**src/rtl/neuron_accumulate_relu.sv**
```systemverilog
// neuron_accumulate_relu: saturating accumulate of N_TERMS partial sums, bias add, ReLU,
// rescale and clamp, one activation per neuron over valid/ready streams.
module neuron_accumulate_relu #(
    parameter int IN_W    = 19,
    parameter int BIAS_W  = 18,
    parameter int ACC_W   = 26,
    parameter int N_TERMS = 392,
    parameter int SHIFT   = 8,
    parameter int OUT_W   = 18
) (
    input  logic                     clk,
    input  logic                     rst_n,
    input  logic signed [IN_W-1:0]   sum_in,
    input  logic                     in_valid,
    output logic                     in_ready,
    input  logic signed [BIAS_W-1:0] bias,
    output logic [OUT_W-1:0]         out_data,
    output logic                     out_valid,
    input  logic                     out_ready,
    output logic                     ovf,
    output logic                     busy
);
    localparam int CNT_W = $clog2(N_TERMS + 1);
    localparam logic [CNT_W-1:0] LAST = CNT_W'(N_TERMS - 1);
    localparam logic signed [ACC_W-1:0] ACC_MAX = {1'b0, {(ACC_W-1){1'b1}}};
    localparam logic signed [ACC_W-1:0] ACC_MIN = {1'b1, {(ACC_W-1){1'b0}}};
    localparam logic signed [ACC_W-1:0] OUT_MAX = ACC_W'((2 ** (OUT_W - 1)) - 1);

    typedef enum logic [1:0] {S_ACC, S_BIAS, S_ACT, S_OUT} state_t;

    state_t                   state_q, state_d;
    logic signed [ACC_W-1:0]  acc_q, acc_d;
    logic [CNT_W-1:0]         cnt_q, cnt_d;
    logic [OUT_W-1:0]         out_q, out_d;
    logic                     valid_q, valid_d;
    logic                     ovf_q, ovf_d;
    logic                     busy_q, busy_d;
    logic                     ready_q, ready_d;

    logic signed [ACC_W:0]    addend, sum_full;
    logic signed [ACC_W-1:0]  sum_sat, shifted, relu;
    logic                     sat, accept;

    // One adder serves both the beat accumulation and the bias add; a sign
    // mismatch in the top two bits of the widened sum means the result clamps.
    always_comb begin
        addend   = (state_q == S_BIAS) ? (ACC_W+1)'(bias) : (ACC_W+1)'(sum_in);
        sum_full = {acc_q[ACC_W-1], acc_q} + addend;
        sat      = sum_full[ACC_W] != sum_full[ACC_W-1];
        sum_sat  = sat ? (sum_full[ACC_W] ? ACC_MIN : ACC_MAX) : sum_full[ACC_W-1:0];
        shifted  = acc_q >>> SHIFT;
        relu     = acc_q[ACC_W-1] ? '0 : ((shifted > OUT_MAX) ? OUT_MAX : shifted);
        accept   = (state_q == S_ACC) && ready_q && in_valid;
    end

    always_comb begin
        state_d = state_q;
        acc_d   = acc_q;
        cnt_d   = cnt_q;
        out_d   = out_q;
        valid_d = valid_q;
        ovf_d   = ovf_q;
        busy_d  = busy_q;
        case (state_q)
            S_ACC: begin
                if (accept) begin
                    acc_d   = sum_sat;
                    ovf_d   = ovf_q | sat;
                    busy_d  = 1'b1;
                    cnt_d   = (cnt_q == LAST) ? '0 : cnt_q + CNT_W'(1);
                    state_d = (cnt_q == LAST) ? S_BIAS : S_ACC;
                end
            end
            S_BIAS: begin
                acc_d   = sum_sat;
                ovf_d   = ovf_q | sat;
                state_d = S_ACT;
            end
            S_ACT: begin
                out_d   = OUT_W'(relu);
                valid_d = 1'b1;
                state_d = S_OUT;
            end
            S_OUT: begin
                if (out_ready) begin
                    valid_d = 1'b0;
                    acc_d   = '0;
                    ovf_d   = 1'b0;
                    busy_d  = 1'b0;
                    state_d = S_ACC;
                end
            end
            default: state_d = S_ACC;
        endcase
        ready_d = state_d == S_ACC;
    end

    // in_ready is registered so it stays low during reset and rises one cycle later.
    always_ff @(posedge clk or negedge rst_n) begin
        if (!rst_n) begin
            state_q <= S_ACC;
            acc_q   <= '0;
            cnt_q   <= '0;
            out_q   <= '0;
            valid_q <= 1'b0;
            ovf_q   <= 1'b0;
            busy_q  <= 1'b0;
            ready_q <= 1'b0;
        end else begin
            state_q <= state_d;
            acc_q   <= acc_d;
            cnt_q   <= cnt_d;
            out_q   <= out_d;
            valid_q <= valid_d;
            ovf_q   <= ovf_d;
            busy_q  <= busy_d;
            ready_q <= ready_d;
        end
    end

    assign in_ready  = ready_q;
    assign out_data  = out_q;
    assign out_valid = valid_q;
    assign ovf       = ovf_q;
    assign busy      = busy_q;
endmodule

```
**config.mk**
```make
export PLATFORM = ihp-sg13g2
export DESIGN_NAME = neuron_accumulate_relu
export DESIGN_NICKNAME = d
export VERILOG_FILES = /design/src/rtl/neuron_accumulate_relu.sv
export SDC_FILE = /design/constraint.sdc
export NUM_CORES = 1
export LEC_CHECK = 0
export ABC_AREA = 1
export BUFFER_PORTS_ARGS = -buffer_cell sg13g2_buf_2
export CORE_AREA = 20 20 167 170
export DETAILED_ROUTE_END_ITERATION = 7
export DIE_AREA = 0 0 187 190
export SLEW_MARGIN = 20
export SYNTH_ARGS = -nofsm -noshare
export SYNTH_HDL_FRONTEND = slang
export SYNTH_SLANG_ARGS = --single-unit
```
**constraint.sdc**
```tcl
create_clock -name clk -period 2.5 [get_ports clk]
set_input_delay 0.125 -clock clk [delete_from_list [all_inputs] [get_ports clk]]
set_output_delay 0.125 -clock clk [all_outputs]
set_load 0.02 [all_outputs]
```
* Word-level counts from Yosys, hierarchy flattened
Cells that the tools add are included.
** Operators by class
- $add $sub $neg :: 2
- Magnitude comparators :: 1
- Eq/ne operators :: 7
- Muxes and demuxes :: 19
- Bitwise logic cells :: 1
- Reductions and logical operators :: 11
** Operators with widths (number)
- $mux W26 :: 4
- $pmux W26 S3 :: 1
- $mux W17 :: 2
- $add A27 B27 Y27 :: 1
- $mux W27 :: 1
- $gt A18 B18 Y1 const B :: 1
- $add A9 B1 Y9 const B :: 1
- $eq A9 B9 Y1 const B :: 1
- $mux W9 :: 1
- $pmux W2 S4 :: 1
- $reduce_and A3 Y1 :: 2
- $eq A2 B2 Y1 const B :: 2
- $logic_not A2 Y1 :: 2
- $mux W1 :: 4
- $mux W2 :: 2
- $ne A2 B2 Y1 const B :: 2
- $pmux W1 S2 :: 2
- $reduce_and A2 Y1 :: 2
- $reduce_bool A2 Y1 :: 2
- $pmux W1 S3 :: 1
- $reduce_bool A3 Y1 :: 1
- $eq A2 B1 Y1 const B :: 1
- $logic_and A1 B1 Y1 :: 2
- $ne A1 B1 Y1 :: 1
- $or A1 B1 Y1 :: 1
** Storage, ports and cells
- Register bits after elaboration :: 59
- Input port bits :: 41
- Output and inout port bits :: 22
- Word-level logic and storage cells :: 49

* Depth between registers and ports, before layout
- Word-level depth :: 7
- Gate-level depth with buffers :: 33

* Worst setup path after synthesis
Ideal clock, no wire load.
- Path type :: register to register
- Start point :: register state_q[0]
- End point :: register acc_q[3]
- Library setup time :: 0.118 ns
- Arrival :: 2.211 ns
- Data required time :: 2.382 ns
- Path slack :: 0.171 ns
- Stages on the path, launching flop included :: 33
- Path buffers :: 4
- Cell sequence :: dfrbpq_1 buf_16 nand2_2 buf_8 nand2_2 o21ai_1 and2_2 nor2_2 nand3_1 nand2_2 nand3_1 nand2_2 nand3_1 nand2_2 nand3_1 nand2_2 nand2_2 nand2_2 nand2_2 nand2_2 nand2_2 nand2_2 nand4_1 nand2_2 nand3_1 nand2_2 nand2_2 nand2_1 nand2_2 buf_8 buf_16 a21oi_2 nand2b_1
** Between the ends
- Longest elaborated chain between the ends :: 7
- Elaborated cells on any way between the ends :: 16
- Those cells by class :: add/sub (1); eq/ne (5); mux (5); reduce/logical (5)
** Ends and longest elaborated chain
- start, declared :: RTL line 31 : state_t state_q, state_d;
- start signal, assigned :: RTL line 110 : state_q <= state_d;
- $eq A2 B1 Y1 :: RTL line 47, 64
- $mux W27 :: RTL line 47 : addend = (state_q == S_BIAS) ? (ACC_W+1)'(bias) : (ACC_W+1)'(sum_in);
- $add A27 B27 Y27 :: RTL line 48 : sum_full = {acc_q[ACC_W-1], acc_q} + addend;
- $mux W26 or $ne A1 B1 Y1 (tied branches) :: RTL line 50, 49
- $mux W26 :: RTL line 50 : sum_sat = sat ? (sum_full[ACC_W] ? ACC_MIN : ACC_MAX) : sum_full[ACC_W-1:0];
- $mux W26 :: RTL line 66 : if (accept) begin
- $pmux W26 S3 :: RTL line 64 : case (state_q)
- end signal, assigned :: RTL line 102 : acc_q <= '0;
- end signal, assigned :: RTL line 111 : acc_q <= acc_d;
- end, declared :: RTL line 32 : logic signed [ACC_W-1:0] acc_q, acc_d;
Several ways; a longest one is shown, not always the timed one. The select of a mux whose other input is x is not followed.
A chain may end at the register's enable or synchronous reset.

* Worst setup path after layout
- Start point :: register state_q[1]
- End point :: register acc_q[11]
Same word-level chain as after synthesis.

==> results.md <==
* Final core utilization at 46.2%
* Critical-path top delay cell: o21ai_1
* Hold crit path type: in2async
* Flop and latch count out of synthesis at 58
* Antenna Cells at 0
* Synth area leader: dfrbpq_1
* Hold buffers post-CTS at 0
* Core footprint at 0.0210 mm^2
* Final max-slew violation count at 0
* Metal2 wire length at 9330 um
* Wire per inst at 22.6 um
* CTS Buf Count at 17
* Post-synthesis compound-gate area fraction at 10.4%
* Part of the power in registers at 29.1%
* Final Skew at 10.5 ps
* Simple-gate share of the synthesized area at 32.2%
* DRC Markers at 0
* Area grow syn2layout at 30.4%
* Largest family of logic cells by synthesized area: simple AND/OR/NAND/NOR gates
* Worst Tran Pin Value at 315 ps
* CTS sink count at 58
* PortBufs at 61
* Synthesized area at 0.00746 mm^2
* Final hold vios at 0
* CP endpoint kind: flop
* Clock Tree Root: buf_8
* Share of post-route cells with drive strength above 1 at 27.8%
* Hold_ws at 39.0 ps
* Maximum vdd drop at 0.00880 V
* Dpl ws at -173 ps
* Synthesized area per cell at 14.1 um^2
* Yosys warns at 1
* Placer's final routability congestion estimate at 0.506
* Min cycle time layout at 2760 ps
* Pint at 4.21 mW
* Crit Path Class: reg2reg
* Dpl hpwl at 11700 um
* Max-fanout violation count at 1
* Die X at 187 um
* Final setup viols at 27
* Post-synthesis instance total at 530
* Longest Clk Path Bufs at 2
* Metal4 routed WL at 1050 um
* Switch Pwr at 2.36 mW
* Worst Path Arrival at 2920 ps
* Seq/Total Area, Yosys at 38.1%
* Routed wire length at 17000 um
* Final critical-path setup slack at -260 ps
* Die Height at 190 um
* Fill count at 1267
* Clock power frac at 20.1%
* Total Power at 6.57 mW
* # Taps at 0
* CTS tree: built
* Status: finished with violations
* Count leader, synth: nand2_2
* Global-route wire length before repair at 27100 um
* Die Area at 0.0355 mm^2
* Startpoint types: flop
* Synth top area share at 38.1%
* Net Sw Frac at 35.9%
* Leakage at 775 nW
* Critical Path RT at 2660 ps
* Mux contribution to synthesized area at 3.41%
* Pin count of the biggest net entering global routing at 17
* 1st-pass router iterations at 4
* RSZ-0062 raised after global routing: yes
* Final ANT Viol Nets at 0
* Failing checks: max-fanout violations, negative setup slack
* Rows at 38
* Metal3 Routed Length at 6600 um
* Clk slew on worst S/H paths at 30 ps
* GRT Residual Overflow at 0
* Initial Utilization at 35.5%
* Total GRT Usage at 6.67%
* # Max-Cap Violations at 0
* Via count at 4233
* Vias per cell at 5.64
* Number of global-route vias before repair at 4280
* Slew margin rel. at 87.4%
* Synth top cells by count: nand2_2, nand2_1, inv_1
* Comb power frac at 50.8%
* Top-Level Pins at 63
* Most frequent cell on the critical path: nand2_2
* Power density over cell area at 676 mW/mm^2
* Initial antenna violation count at 0
* Nets at 788
* Synth cell types at 29
* Synth top area cells: dfrbpq_1, nand2_2, nand2_1
* Final period util at 110%
* H-tree depth at 4
* Ys flop type: dfrbpq_1
* Fmax at 362 MHz
* DR iter-0 viols at 181
* Crit-path max FO at 7
* Syn Nets at 571
* CP peak stage delay at 200 ps
* XOR/XNOR share of the synthesized area at 5.64%
* Clock latency on the worst-skew pair at 300 ps
-- registers in the layout, summed over array words and instances (netlist names) --
| register | count |
|---|---|
| cnt_q | 9 |
| state_q | 2 |
| busy | 1 |
| out_data | 17 |
| acc_q | 26 |
| in_ready | 1 |
| out_valid | 1 |
| ovf | 1 |
-- cells in the final DEF (no fill, tap or decap), types with 17 or more instances in the layout --
master      n
nor3_1     21
nand2_1    59
inv_1      67
buf_2      71
a21o_1     17
nor2_1     21
dfrbpq_1   57
o21ai_1    37
a21oi_1    18
nand2_2   100
buf_1     141
nand3_1    20
xnor2_1    21
-- cell families after synthesis --
kind of cell | Yosys count
buffers and inverters | 84
flip-flops | 58
AND/OR/NAND/NOR | 267
AO/OA/AOI/OAI | 77
XOR/XNOR | 29
other | 1
multiplexers | 14
-- final cells by class --
| cell class | count | area (um^2) | share of cell area (%) |
|---|---|---|---|
| clock inverters | 6 | 32.7 | 0.336 |
| inverters | 63 | 350 | 3.60 |
| multi-input cells | 387 | 3950 | 40.6 |
| flip-flops and latches | 58 | 2840 | 29.2 |
| tie cells | 1 | 7.26 | 0.0747 |
| clock buffers | 17 | 749 | 7.71 |
| repair buffers | 219 | 1790 | 18.4 |
-- critical path, delay by kind of cell (launching register included) --
family / cells / cell delay, ps
flops: 1 / 190
compound gates: 2 / 250
buf+inv: 3 / 270
simple gates: 26 / 1910
-- power by group through the flow --
stage | registers, mW | clock network (mW) | logic (mW)
after global placement | 1.91 | 0 | 2.59
after detailed placement | 1.92 | 0 | 2.64
after global routing | 1.93 | 1.38 | 3.69
after floorplan | 1.95 | 0 | 2.10
after CTS | 1.91 | 1.34 | 3.09
final | 1.91 | 1.32 | 3.34
-- what timing repair did --
action / in CTS / in global routing
pin swaps: 9 / 21
endpoints found under the setup margin: 27 / 27
resized for setup: 10 / 26
setup buffers: 102 / 18
-- path summary, 6_finish.rpt --
kind                                       from                        to  slack [ps]  cells after the start
max                        state_q[1]$_DFF_PN0_     acc_q[11]$_DFFE_PN0P_        -260                     31
min                                       rst_n  out_data[13]$_DFFE_PN0P_          40                      1
max reg2reg                state_q[1]$_DFF_PN0_     acc_q[11]$_DFFE_PN0P_        -260                     31
min reg2reg                cnt_q[2]$_DFFE_PN0P_      cnt_q[2]$_DFFE_PN0P_         280                      1
max in group asynchronous                 rst_n     acc_q[14]$_DFFE_PN0P_        1630                      4
min in group clk                      out_ready      state_q[0]$_DFF_PN0_         100                      4
-- metrics by stage --
stage / instances / setup TNS, ps / instance area (um^2)
2_1_floorplan: 530 / 0 / 7460
3_3_place_gp: 619 / -287 / 8020
6_report: 751 / -5930 / 9720
5_1_grt: 751 / -12750 / 9720
4_1_cts: 744 / -2460 / 9570
3_5_place_dp: 619 / -3450 / 8020
-- routing by layer --
layer	part of all wire [%]	up-vias	GRT usage [%]
Metal1	-	2149	-
Metal2	55	1937	17.3
Metal3	39	145	9.43
Metal4	6.2	2	0.794
Metal5	0.0059	-	0
Note: power is estimated with default switching activity, not from simulation.
